**config.mk**
```make
export PLATFORM = asap7
export DESIGN_NAME = fp_add_sequencer
export DESIGN_NICKNAME = d
export VERILOG_FILES = /design/src/rtl/fp_add_sequencer.sv
export SDC_FILE = /design/constraint.sdc
export NUM_CORES = 1
export LEC_CHECK = 0
export ABC_AREA = 0
export BUFFER_PORTS_ARGS = -buffer_cell BUFx2_ASAP7_75t_R
export CORE_MARGIN = 1
export CORE_UTILIZATION = 52
export CORNER = BC
export DETAILED_ROUTE_END_ITERATION = 8
export GPL_ROUTABILITY_DRIVEN = 0
export PLACE_DENSITY_LB_ADDON = 0.1
export SKIP_CTS_REPAIR_TIMING = 1
export SLEW_MARGIN = 5
export SYNTH_ARGS = -nofsm -noshare
export SYNTH_HDL_FRONTEND = slang
export SYNTH_SLANG_ARGS = --single-unit
```
**constraint.sdc**
```tcl
# times in ps, capacitances in fF
create_clock -name clk -period 530 [get_ports clk]
set_input_delay 0 -clock clk [delete_from_list [all_inputs] [get_ports clk]]
set_output_delay 0 -clock clk [all_outputs]
set_load 0.5 [all_outputs]
```
**src/rtl/fp_add_sequencer.sv**
```systemverilog
// Multi-cycle IEEE-754 single-precision adder: IDLE/ALIGN/ADD/NORM/ROUND/DONE over one shared datapath.
// FP_ROUND_RNE_EN selects round-to-nearest-even; when it is undefined, ROUND truncates.

// 24-bit leading-one priority encoder: returns the leading-zero count (0..23) of a non-zero input.
module fp_lzc24 (
  input  logic [23:0] din,
  output logic [4:0]  lzc
);
  always_comb begin
    lzc = 5'd0;
    for (int i = 0; i < 24; i++)
      if (din[i]) lzc = 5'(23 - i);
  end
endmodule

module fp_add_sequencer #(
  parameter int W = 32
) (
  input  logic         clk,
  input  logic         rst,
  input  logic         in_valid,
  output logic         in_ready,
  input  logic [W-1:0] a,
  input  logic [W-1:0] b,
  output logic         out_valid,
  input  logic         out_ready,
  output logic [W-1:0] result,
  output logic         busy
);
  typedef enum logic [2:0] {IDLE, ALIGN, ADD, NORM, ROUND, DONE} state_t;

`ifdef FP_ROUND_RNE_EN
  localparam bit RNE_EN = 1'b1;
`else
  localparam bit RNE_EN = 1'b0;
`endif

  localparam logic [31:0] QNAN = 32'h7FC0_0000;

  state_t             state;
  logic [31:0]        a_r, b_r;
  logic               spec_v;
  logic [31:0]        spec_res;
  logic               sgn_r, sub_r, zero_r;
  logic signed [9:0]  e_r;
  logic [26:0]        op1_r, op2_r;   // {sig24, G, R, S}
  logic [27:0]        sum_r;          // {carry, sig24, G, R, S}
  logic [23:0]        sig_r;
  logic [2:0]         grs_r;

  assign in_ready = (state == IDLE) && !rst;
  assign busy     = (state != IDLE);

  // ---------------- ALIGN: unpack, specials, swap, shift ----------------
  logic [7:0]  ea, eb, e1, e2, diff;
  logic [22:0] ma, mb;
  logic [30:0] ka, kb;
  logic [23:0] sig_a, sig_b, sig1, sig2;
  logic        s1, s2, swap, a_nan, b_nan, a_inf, b_inf;
  logic [49:0] sh;
  logic [26:0] al2;
  logic        al_spec;
  logic [31:0] al_spec_res;

  always_comb begin
    ea = a_r[30:23];  ma = a_r[22:0];
    eb = b_r[30:23];  mb = b_r[22:0];
    a_nan = (ea == 8'hFF) && (ma != 23'd0);
    b_nan = (eb == 8'hFF) && (mb != 23'd0);
    a_inf = (ea == 8'hFF) && (ma == 23'd0);
    b_inf = (eb == 8'hFF) && (mb == 23'd0);
    // exponent-0 inputs are flushed to zero, so they also rank as zero
    ka    = (ea == 8'd0) ? 31'd0 : a_r[30:0];
    kb    = (eb == 8'd0) ? 31'd0 : b_r[30:0];
    sig_a = (ea == 8'd0) ? 24'd0 : {1'b1, ma};
    sig_b = (eb == 8'd0) ? 24'd0 : {1'b1, mb};
    swap  = (kb > ka);
    s1    = swap ? b_r[31] : a_r[31];
    s2    = swap ? a_r[31] : b_r[31];
    e1    = swap ? eb : ea;
    e2    = swap ? ea : eb;
    sig1  = swap ? sig_b : sig_a;
    sig2  = swap ? sig_a : sig_b;
    diff  = e1 - e2;
    sh    = {sig2, 26'd0} >> diff;
    if (diff >= 8'd26) al2 = {26'd0, |sig2};
    else               al2 = {sh[49:24], |sh[23:0]};

    al_spec     = 1'b0;
    al_spec_res = QNAN;
    if (a_nan || b_nan || (a_inf && b_inf && (a_r[31] != b_r[31]))) begin
      al_spec = 1'b1;
    end else if (a_inf) begin
      al_spec = 1'b1;  al_spec_res = a_r;
    end else if (b_inf) begin
      al_spec = 1'b1;  al_spec_res = b_r;
    end
  end

  // ---------------- NORM ----------------
  logic [4:0]        enc_z, z;
  logic [26:0]       shl;
  logic [23:0]       n_sig;
  logic [2:0]        n_grs;
  logic signed [9:0] n_e;
  logic              n_zero;

  fp_lzc24 u_lzc (.din(sum_r[26:3]), .lzc(enc_z));

  always_comb begin
    n_sig  = sum_r[26:3];
    n_grs  = sum_r[2:0];
    n_e    = e_r;
    n_zero = 1'b0;
    z      = enc_z;
    shl    = sum_r[26:0];
    if (sum_r[27]) begin
      n_sig = sum_r[27:4];
      n_grs = {sum_r[3], sum_r[2], |sum_r[1:0]};
      n_e   = e_r + 10'sd1;
    end else if (sum_r[26:0] == 27'd0) begin
      n_zero = 1'b1;
    end else begin
      // a cancellation can leave only the guard bit set; that needs a full 24-bit shift
      if (sum_r[26:3] == 24'd0) z = 5'd24;
      shl   = sum_r[26:0] << z;
      n_sig = shl[26:3];
      n_grs = shl[2:0];
      n_e   = e_r - signed'({5'd0, z});
    end
  end

  // ---------------- ROUND + pack ----------------
  logic              inc;
  logic [24:0]       rs;
  logic [23:0]       f_sig;
  logic signed [9:0] f_e;
  logic [31:0]       packed_res;

  always_comb begin
    inc = RNE_EN & grs_r[2] & (grs_r[1] | grs_r[0] | sig_r[0]);
    rs  = {1'b0, sig_r} + {24'd0, inc};
    if (rs[24]) begin
      f_sig = rs[24:1];
      f_e   = e_r + 10'sd1;
    end else begin
      f_sig = rs[23:0];
      f_e   = e_r;
    end
    if (spec_v)               packed_res = spec_res;
    else if (zero_r)          packed_res = 32'd0;
    else if (f_e >= 10'sd255) packed_res = {sgn_r, 8'hFF, 23'd0};
    else if (f_e <= 10'sd0)   packed_res = {sgn_r, 31'd0};
    else                      packed_res = {sgn_r, f_e[7:0], f_sig[22:0]};
  end

  // ---------------- sequencer ----------------
  always_ff @(posedge clk) begin
    if (rst) begin
      state     <= IDLE;
      out_valid <= 1'b0;
      result    <= 32'd0;
      a_r       <= 32'd0;
      b_r       <= 32'd0;
      spec_v    <= 1'b0;
      spec_res  <= 32'd0;
      sgn_r     <= 1'b0;
      sub_r     <= 1'b0;
      zero_r    <= 1'b0;
      e_r       <= 10'sd0;
      op1_r     <= 27'd0;
      op2_r     <= 27'd0;
      sum_r     <= 28'd0;
      sig_r     <= 24'd0;
      grs_r     <= 3'd0;
    end else begin
      case (state)
        IDLE: if (in_valid) begin
          a_r   <= a;
          b_r   <= b;
          state <= ALIGN;
        end
        ALIGN: begin
          spec_v   <= al_spec;
          spec_res <= al_spec_res;
          sgn_r    <= s1;
          sub_r    <= s1 ^ s2;
          e_r      <= signed'({2'b00, e1});
          op1_r    <= {sig1, 3'b000};
          op2_r    <= al2;
          state    <= ADD;
        end
        ADD: begin
          sum_r <= sub_r ? ({1'b0, op1_r} - {1'b0, op2_r})
                         : ({1'b0, op1_r} + {1'b0, op2_r});
          state <= NORM;
        end
        NORM: begin
          sig_r  <= n_sig;
          grs_r  <= n_grs;
          e_r    <= n_e;
          zero_r <= n_zero;
          state  <= ROUND;
        end
        ROUND: begin
          result    <= packed_res;
          out_valid <= 1'b1;
          state     <= DONE;
        end
        DONE: if (out_ready) begin
          out_valid <= 1'b0;
          state     <= IDLE;
        end
        default: state <= IDLE;
      endcase
    end
  end
endmodule

```
==> run metrics, run 1 <==
Synth Register Bits=219; top_reg_cell synth=DFFHQNx1; Rel. slew slack=between 20 and 25%; Fin Clk Skew=between 6 and 7 ps; Fmax=just under 2000 MHz; DRT Pass-1 Iters=4; synthesized instance count=2270; clk sinks=219; Tot Pwr=4.93 mW; Final Max Slew Viols=0; clock-pin slew of the registers on the worst-case setup and hold paths=18 ps; Period minus WS final=520 ps; sequential share of the synthesized area=23.6%; IO buf count=just over 100; Avg Inst Size Synth=0.119 sq um; number of cell rows=84; cell area after synthesis=271 sq um; aggregate routed wire length=between 6000 and 7000 microns; Slowest cell on crit path=DFFHQNx1; die width=24.8 microns; first-pass GRT wire length=10100 microns; critical-path cell list=AND4x1 -> BUFx6f -> BUFx6f -> AOI21x1 -> AO32x1 -> OR3x1 -> OR4x1 -> OAI21x1 -> BUFx6f -> OA21x2 -> BUFx3 -> OR4x1 -> AND4x1 -> AND3x1 -> OR4x1 -> AO22x1 -> AND4x1 -> AND4x1 -> AO21x1 -> AO221x1 -> AND5x1 -> NOR2x2; Die H=24.8 microns; critical path launch point type=register; layout cell share with drive strength beyond 1=between 40% and 50%; synth warn=1; Crit Path Class=register to register; Hold Path Class=input port to register; critical path's largest stage delay=41 ps; Buf/Inv on CP=4; WP depth=22; post-synth net total=2343; outcome=completed; DR vias/cell=8.24; CTS tree=done; WHS Path Cells=6; Die ar.=616 sq um; max cap viols=0; vias=roughly 23000; CP arrival=580 ps; CP required=~590 ps; initial DRC count=557; clock buffer depth=3; LEAKAGE=~210 nW; TritonCTS buffer count=14; Antenna Cells=0; pin count of the biggest net entering global routing=124; maximum vdd drop=4900 uV; H-tree depth=1; CP endpoint kind=register; CTS root buffer=BUFx8; Starting Density=~52%; GRT overflow=0; Ports=103; Power Density=16000 nW/um^2; DP Wirelength=5060 microns; asr flop ratio synth=0%; setup_tns=0 ps; cell family with most CP delay=simple AND/OR/NAND/NOR gates; Total Routing Usage GR=roughly an eighth; Cell variety after synth=50; Avg WL per Cell=2.49 microns; Area Growth Syn to Fin=13.9%; Tightest Pin Transition=255 ps; Tcrit/Tclk final=98.1%; DRT antenna net count=0; nets@finish=2692; Crit path top cell by count=AND4x1; Core Region=approximately 520 sq um; setup violators final=0; Worst R2R Path Depth=22; final count of hold timing violations=0; Filler Cells Inserted=2659; Clk Latency, worst-skew pair=65 ps; vias in the first global route=19061; CP Max Fanout=13; residual DRC count=0
synth_stat cells, types with 3 or more instances:
| cell type | number | share of area [%] |
|---|---|---|
| NAND3x1 | 6 | 0.36 |
| BUFx12f | 4 | 0.39 |
| FAx1 | 5 | 0.38 |
| XOR2x2 | 22 | 1.3 |
| OAI22x1 | 41 | 2.2 |
| AO21x1 | 201 | 6.5 |
| AND3x1 | 96 | 3.1 |
| OAI21x1 | 30 | 1.3 |
| AO221x1 | 25 | 1.3 |
| OA21x2 | 99 | 3.7 |
| AND5x1 | 9 | 0.39 |
| NOR3x1 | 4 | 0.24 |
| AO222x2 | 6 | 0.39 |
| DFFHQNx1 | 219 | 24 |
| AOI22x1 | 14 | 0.75 |
| AOI211x1 | 49 | 3.2 |
| OR5x1 | 8 | 0.34 |
| MAJx2 | 42 | 2.0 |
| NAND2x1 | 197 | 6.4 |
| OR3x1 | 88 | 2.8 |
| OA22x2 | 16 | 0.86 |
| AOI221x1 | 8 | 0.60 |
| BUFx6f | 13 | 0.70 |
| NOR2x1 | 56 | 1.8 |
| AO22x1 | 9 | 0.44 |
| AND4x1 | 39 | 1.5 |
| BUFx3 | 15 | 0.48 |
| AO31x2 | 3 | 0.26 |
| OA31x2 | 4 | 0.32 |
| OR2x2 | 82 | 2.6 |
| XNOR2x2 | 50 | 3.0 |
| AO21x2 | 4 | 0.15 |
| OA211x2 | 219 | 9.4 |
| BUFx2 | 167 | 4.5 |
| AND2x2 | 119 | 3.8 |
| AOI21x1 | 75 | 3.2 |
| AO32x1 | 16 | 0.69 |
| OR4x1 | 25 | 0.94 |
| INVx1 | 166 | 2.7 |
| AO211x2 | 7 | 0.60 |
kinds of logic after synthesis:
| group | count (synthesis) | share of synthesized area, % |
|---|---|---|
| XOR/XNOR | 74 | 4.39 |
| AO/OA/AOI/OAI | 831 | 36.3 |
| AND/OR/NAND/NOR | 732 | 24.5 |
| buffers and inverters | 367 | 8.83 |
| flip-flops | 219 | 23.6 |
| adder cells (fa/ha/maj) | 47 | 2.41 |
routing by layer:
layer  vias to the layer above  routed length (microns)  global-route usage (%)
M5                           0                      137                    1.66
M3                        1269                     3610                    27.0
M1                        8873                        -                       -
M7                           -                        0                       0
M4                         103                      538                    1.80
M2                       12780                     2680                    29.3
M6                           0                        0                       0
worst reg2reg max path, stage delays in order, from the launching register on:
cell      delay [ps]
DFFHQNx1          41
AND4x1            26
BUFx6f            17
BUFx6f            30
AOI21x1           10
AO32x1            29
OR3x1             23
OR4x1             28
OAI21x1           18
BUFx6f            17
OA21x2            28
BUFx3             23
OR4x1             13
AND4x1            31
AND3x1            20
OR4x1             14
AO22x1            23
AND4x1            23
AND4x1            25
AO21x1            15
AO221x1           17
AND5x1            33
NOR2x2            10
path summary, 6_finish.rpt:
check	from	end	slack, ps
setup / recovery	b_r[29]	op2_r[0]	10
hold / removal	b[17]	b_r[17]	1
setup reg to reg	b_r[29]	op2_r[0]	10
hold reg to reg	spec_res[30]	spec_res[30]	37
stage by stage:
step                      hold slack [ps]  utilization [%]  setup slack, ps  cell area (sq um)  instances
after floorplan                      9.94                -             11.9                271       2270
after global placement               22.3             54.3             3.16                280       2482
after detailed placement             22.5             54.3            -2.03                280       2482
after CTS                           -49.0             55.5           -0.770                287       2506
after global routing                -1.41             59.7            -2.06                309       2795
final                                1.48             59.7             9.90                309       2795
final cells by class:
| cell class | count | area, sq um | share of cell area, % |
|---|---|---|---|
| clock inverter | 2 | 0.262 | 0.0850 |
| multi-input combinational | 1684 | 183 | 59.5 |
| sequential | 219 | 63.9 | 20.7 |
| inverter | 166 | 7.28 | 2.36 |
| tap | 168 | 4.90 | 1.59 |
| timing repair buffer | 534 | 43.0 | 13.9 |
| clock buffer | 22 | 5.86 | 1.90 |
placed cells by master (no fill, tap or decap), types with 49 or more instances in the layout:
cell	n
XNOR2x2	50
INVx1	165
OR3x1	88
OA21x2	99
NAND2x1	195
AOI211x1	49
BUFx2	378
DFFHQNx1	219
OR2x2	82
AND3x1	96
AND2x2	118
OA211x2	219
NOR2x1	56
AOI21x1	75
BUFx3	133
AO21x1	198
where the power goes:
group / internal, mW / switching [mW] / leakage, nW
clock: 0.312 / 0.240 / 6.00
combinational: 1.78 / 1.74 / 166
sequential: 0.745 / 0.110 / 35.7
sequential cells by signal, summed over array words and instances (netlist names):
signal	flops
result	32
a_r	32
sgn_r	1
sum_r	28
spec_v	1
op1_r	24
zero_r	1
sig_r	23
spec_res	3
out_valid	1
e_r	10
sub_r	1
op2_r	27
b_r	32
state	3
(Power assumes the default switching activity.)
==> run 2: changes to the inputs <==
--- a/config.mk
+++ b/config.mk
@@ -5,8 +5,9 @@
 export SDC_FILE = /design/constraint.sdc
 export NUM_CORES = 1
 export LEC_CHECK = 0
-export ABC_AREA = 0
+export ABC_AREA = 1
 export BUFFER_PORTS_ARGS = -buffer_cell BUFx2_ASAP7_75t_R
+export CORE_ASPECT_RATIO = 2
 export CORE_MARGIN = 1
 export CORE_UTILIZATION = 52
 export CORNER = BC
==> constraint.sdc (replaced) <==
# times in ps, capacitances in fF
create_clock -name clk -period 610 [get_ports clk]
set_input_delay 0 -clock clk [delete_from_list [all_inputs] [get_ports clk]]
set_output_delay 0 -clock clk [all_outputs]
set_load 0.5 [all_outputs]
==> run metrics, run 2 <==
cell family with most CP delay=simple AND/OR/NAND/NOR gates; Avg Inst Size Synth=0.110 sq um (-7.6%); first-pass GRT wire length=11200 microns (+11%); CTS root buffer=BUFx8; CP endpoint kind=register; Cell Count, Final, Fillers Out=3166 (+13%); worst hold slack=1.40 ps (-0.0790 ps); setup violators final=0 (unchanged); initial DRC count=315 (-43%); Power Density=12500 nW/um^2 (-22%); critical path's largest stage delay=43 ps (+2 ps); Rel. slew slack=35.6% (+15 points); clock-pin slew of the registers on the worst-case setup and hold paths=16 ps (-2 ps); CP arrival=647 ps (+67 ps); DRT Pass-1 Iters=4 (unchanged); layout cell share with drive strength beyond 1=32.6% (-15 points); Synth area leaders=DFFHQNx1, AOI21x1, AO21x1; outcome=completed; Post-synth top cells=INVx1, AO21x1, NAND2x1; max cap viols=0 (unchanged); maximum vdd drop=6610 uV (+35%); critical path launch point type=register; Tcrit/Tclk final=98.0% (-0.15 points); adder-cell share of the synthesized area=1.28% (-1.1 points); Die H=35.1 microns (+41%); XOR/XNOR Fraction of Synth Area=4.33% (-0.055 points); Antenna Cells=0 (unchanged); nets@finish=2988 (+11%); final count of hold timing violations=0 (unchanged); LEAKAGE=206 nW (-0.46%); Crit path top cell by count=NAND2x1; post-synthesis compound-gate area fraction=36.8% (+0.57 points); sequential share of the synthesized area=22.4% (-1.1 points); Setup WS pre-CTS=10.2 ps (+12.2 ps); Starting Density=52.3% (-0.099 points); aggregate routed wire length=7920 microns (+14%); placed insts=2832 (+14%); DR vias/cell=7.27 (-12%); GRT overflow=0 (unchanged); setup_tns=0 ps (unchanged); Cell variety after synth=42 (-16%); die width=18.6 microns (-25%); Core Region=544 sq um (+5.3%); Crit Path Class=register to register; synth warn=1 (unchanged); Area Growth Syn to Fin=12.8%; number of cell rows=122 (+45%); Die ar.=651 sq um (+5.6%); vias=23017 (-0.035%); Avg WL per Cell=2.50 microns (+0.27%); Ports=103 (unchanged); most numerous cell in the Yosys netlist=INVx1; Total Routing Usage GR=13.8% (+1.4 points); Slowest cell on crit path=DFFHQNx1; Filler Cells Inserted=3033 (+14%); Period minus WS final=598 ps (+77.6 ps); CTS tree=done; commonest cells after routing, fill and taps aside=BUFx2, INVx1, AO21x1; Hold Path Class=input port to register; Synth top area share=22.4% (-1.1 points); asr flop ratio synth=0% (unchanged); Synth area leader=DFFHQNx1; TritonCTS buffer count=13 (-1); cell area after synthesis=285 sq um (+5.1%); vias in the first global route=20294 (+6.5%); final worst slack=12.3 ps (+2.42 ps); CP Max Fanout=19 (+6); register area=63.9 sq um (unchanged); Buf/Inv on CP=6 (+2); CP required=659 ps (+70 ps); area of the multi-input gates=194 sq um (+5.8%); residual DRC count=0 (unchanged); main combinational cell family by area after synthesis=compound AO/OA/AOI/OAI gates; top_reg_cell synth=DFFHQNx1; DP Wirelength=6240 microns (+23%); Clk Latency, worst-skew pair=67 ps (about the same); Tot Pwr=4.03 mW (-18%); Synth Register Bits=219 (unchanged); commonest non-fill, non-tap cell in the layout=BUFx2; clock buffer depth=3 (unchanged); Regs by FF count=a_r (32), b_r (32), result (32); Fin Clk Skew=8.57 ps (+2.44 ps); DRT antenna net count=0 (unchanged); H-tree depth=1 (unchanged); post-synth net total=2655 (+13%); pin count of the biggest net entering global routing=91 (-27%); clk sinks=219 (unchanged); Tightest Pin Transition=206 ps (-49.1 ps); simple-gate share of the synthesized area=25.6% (+1.1 points); Final Max Slew Viols=0 (unchanged); synthesized instance count=2582 (+14%); Fmax=1670 MHz (-13%); IO buf count=102 (unchanged)
-- run 2: final timing paths --
path / startpoint / endpoint / slack, ps / depth (start not counted)
setup reg to reg: a_r[25] / op2_r[0] / 12 / 34
setup / recovery: a_r[25] / op2_r[0] / 12 / 34
hold reg to reg: spec_res[30] / spec_res[30] / 38 / 1
hold / removal: b[26] / b_r[26] / 1 / 6
-- run 2: kinds of logic after synthesis --
kind of cell             Yosys count
adder cells (fa/ha/maj)           25
AO/OA/AOI/OAI                    970
AND/OR/NAND/NOR                  812
flip-flops                       219
XOR/XNOR                          77
buffers and inverters            479
-- run 2: cell type report --
cell class | count | share of cell area [%]
Clock buffer | 18 | 1.40
Clock inverter | 4 | 0.123
Inverter | 319 | 4.37
Multi-Input combinational cell | 1884 | 60.4
Sequential cell | 219 | 19.9
Tap cell | 244 | 2.22
Timing Repair Buffer | 478 | 11.6
-- run 2: per-layer routing --
metal | GRT usage, % | vias to the layer above | wire, microns
M2 | 21.6 | 12573 | 2130
M4 | 1.47 | 188 | 374
M3 | 36.1 | 996 | 4880
M7 | 0 | - | 0
M5 | 6.24 | 0 | 525
M1 | - | 9260 | -
M6 | 0 | 0 | 0
-- run 2: power breakdown --
group / total, mW / switching [mW] / internal (mW)
Combinational: 2.90 / 1.77 / 1.13
Sequential: 0.714 / 0.0794 / 0.634
Clock: 0.411 / 0.203 / 0.209
Total: 4.03 / 2.05 / 1.97
-- run 2: stage by stage --
stage               utilization (%)  area, sq um
floorplan                         -          285
global placement               53.8          293
detailed placement             53.8          293
CTS                            54.7          298
global route                   59.0          321
finish                         59.0          321
-- run 2: worst min-delay path, stage by stage --
cell and delay (ps):
BUFx2 10, BUFx2 12, BUFx2 12, BUFx2 12, OA211x2 21, BUFx2 13
==> run 3: changes to the inputs <==
--- a/config.mk
+++ b/config.mk
@@ -9,11 +9,12 @@
 export BUFFER_PORTS_ARGS = -buffer_cell BUFx2_ASAP7_75t_R
 export CORE_ASPECT_RATIO = 2
 export CORE_MARGIN = 1
-export CORE_UTILIZATION = 52
+export CORE_UTILIZATION = 59
 export CORNER = BC
 export DETAILED_ROUTE_END_ITERATION = 8
 export GPL_ROUTABILITY_DRIVEN = 0
 export PLACE_DENSITY_LB_ADDON = 0.1
+export REMOVE_ABC_BUFFERS = 1
 export SKIP_CTS_REPAIR_TIMING = 1
 export SLEW_MARGIN = 5
 export SYNTH_ARGS = -nofsm -noshare
==> run metrics, run 3 (same netlist as run 2, synthesis figures left out) <==
number of cell rows=114 (-6.6%); vias=23111 (+0.41%); initial DRC count=345 (+9.5%); DR vias/cell=7.36 (+1.2%); critical path launch point type=register; Ports=103 (unchanged); clk sinks=219 (unchanged); Cell Count, Final, Fillers Out=3142 (-0.76%); CTS root buffer=BUFx8; Fin Clk Skew=7.00 ps (-1.57 ps); DP Wirelength=5780 microns (-7.4%); layout cell share with drive strength beyond 1=32.7% (about the same); TritonCTS buffer count=13 (unchanged); Tightest Pin Transition=191 ps (-15.6 ps); Die ar.=580 sq um (-11%); Final Max Slew Viols=0 (unchanged); H-tree depth=1 (unchanged); max cap viols=0 (unchanged); RR Endpoint=op2_r[0]; WHS Path Cells=4 (-2); Slowest cell on crit path=DFFHQNx2; DRT Pass-1 Iters=4 (unchanged); first-pass GRT wire length=10600 microns (-4.9%); CP endpoint kind=register; hold path start=rst; clock buffer depth=3 (unchanged); critical path's largest stage delay=51 ps (+8 ps); Die H=33.1 microns (-5.8%); residual DRC count=0 (unchanged); Crit Path Class=register to register; Filler Cells Inserted=2699 (-11%); LEAKAGE=205 nW (-0.44%); Rel. slew slack=40.4% (+4.9 points); Reg-to-Reg Start=b_r[26]; pin count of the biggest net entering global routing=66 (-27%); outcome=completed; Worst R2R Path Depth=34 (unchanged); Tcrit/Tclk final=98.4% (+0.42 points); IO buf count=102 (unchanged); Antenna Cells=0 (unchanged); Hold Path Class=input port to register; clock-pin slew of the registers on the worst-case setup and hold paths=18 ps (+2 ps); Power Density=12500 nW/um^2 (-0.19%); nets@finish=2982 (-0.20%); CP Max Fanout=12 (-7); Period minus WS final=600 ps (+2.56 ps); aggregate routed wire length=7460 microns (-5.8%); Crit path top cell by count=NAND2x1; commonest cells after routing, fill and taps aside=BUFx2, INVx1, AO21x1; vias in the first global route=20558 (+1.3%); Clk Latency, worst-skew pair=66 ps (about the same); commonest non-fill, non-tap cell in the layout=BUFx2; CP arrival=649 ps (+2 ps); Tot Pwr=4.00 mW (-0.58%); Regs by FF count=a_r (32), b_r (32), result (32); placed insts=2806 (-0.92%); CTS tree=done; final count of hold timing violations=0 (unchanged); Area Growth Syn to Fin=12.3%; Total Routing Usage GR=14.3% (+0.50 points); Fmax=1670 MHz (-0.43%); Area after DPL=291 sq um (-0.48%); maximum vdd drop=5450 uV (-18%); GRT overflow=0 (unchanged); Avg WL per Cell=2.37 microns (-5.1%); die width=17.5 microns (-5.5%); Core Region=477 sq um (-12%); design area=320 sq um (-0.39%); CP required=659 ps (about the same); slack of the worst reg-to-reg path=10 ps (-3 ps); DRT antenna net count=0 (unchanged); Starting Density=59.7% (+7.4 points); hold endpoint=result[30]; setup violators final=0 (unchanged)
-- run 3: changes by cell type in the layout (fill, tap and decap cells not counted), moves of 2 or more --
cell	change
BUFx2	-2
DFFHQNx2	+2
INVx3	-2
BUFx12	-2
NAND2x1	-2
DFFHQNx1	-2
NAND2x2	+2
-- run 3: report_power, final --
part	switching (mW)	internal [mW]	total [mW]
sequential	0.0813	0.635	0.716
clock	0.199	0.187	0.386
combinational	1.77	1.13	2.90
-- run 3: layout make-up --
| cell class | count | area [sq um] | area share [%] |
|---|---|---|---|
| clock inverters | 3 | 0.350 | 0.109 |
| well taps | 228 | 6.65 | 2.08 |
| multi-input cells | 1884 | 194 | 60.7 |
| inverters | 319 | 14.0 | 4.39 |
| repair buffers | 472 | 36.7 | 11.5 |
| clock buffers | 17 | 4.07 | 1.27 |
| flip-flops and latches | 219 | 63.9 | 20.0 |
-- run 3: stage by stage --
step           hold slack, ps  setup TNS, ps  setup slack [ps]  util [%]
6_report                 1.66              0              9.75      67.1
5_1_grt                -0.988         -0.672            -0.672      67.1
4_1_cts                 -50.8          -3.75             -3.75      62.0
3_5_place_dp             22.5              0              4.84      61.1
3_3_place_gp             22.3              0              12.7      61.1
2_1_floorplan           -5.27          -7089              -288         -
-- run 3: critical path, delay by kind of cell, from the launching register on --
kind            cells  cell delay [ps]
buf+inv             5               81
flops               1               51
simple gates       18              267
compound gates     11              160
-- run 3: worst max-delay path by stage --
stage / start / to / slack [ps] / depth (start not counted)
2_1_floorplan: b_r[28] / op2_r[0] / -288 / 27
3_3_place_gp: b_r[26] / op2_r[0] / 13 / 32
3_5_place_dp: b_r[26] / op2_r[0] / 5 / 32
4_1_cts: b_r[26] / op2_r[0] / -4 / 31
5_1_grt: b_r[26] / op2_r[0] / -0.7 / 34
6_report: b_r[26] / op2_r[0] / 10 / 34
-- run 3: layer usage --
metal | vias up | part of all wire, % | wire length (microns) | GRT usage [%]
M7 | - | 0 | 0 | 0
M6 | 2 | 0 | 0 | 0
M5 | 2 | 5.8 | 429 | 5.65
M4 | 187 | 5.2 | 389 | 1.46
M3 | 1036 | 62 | 4630 | 37.5
M2 | 12639 | 27 | 2010 | 22.8
M1 | 9245 | - | - | -
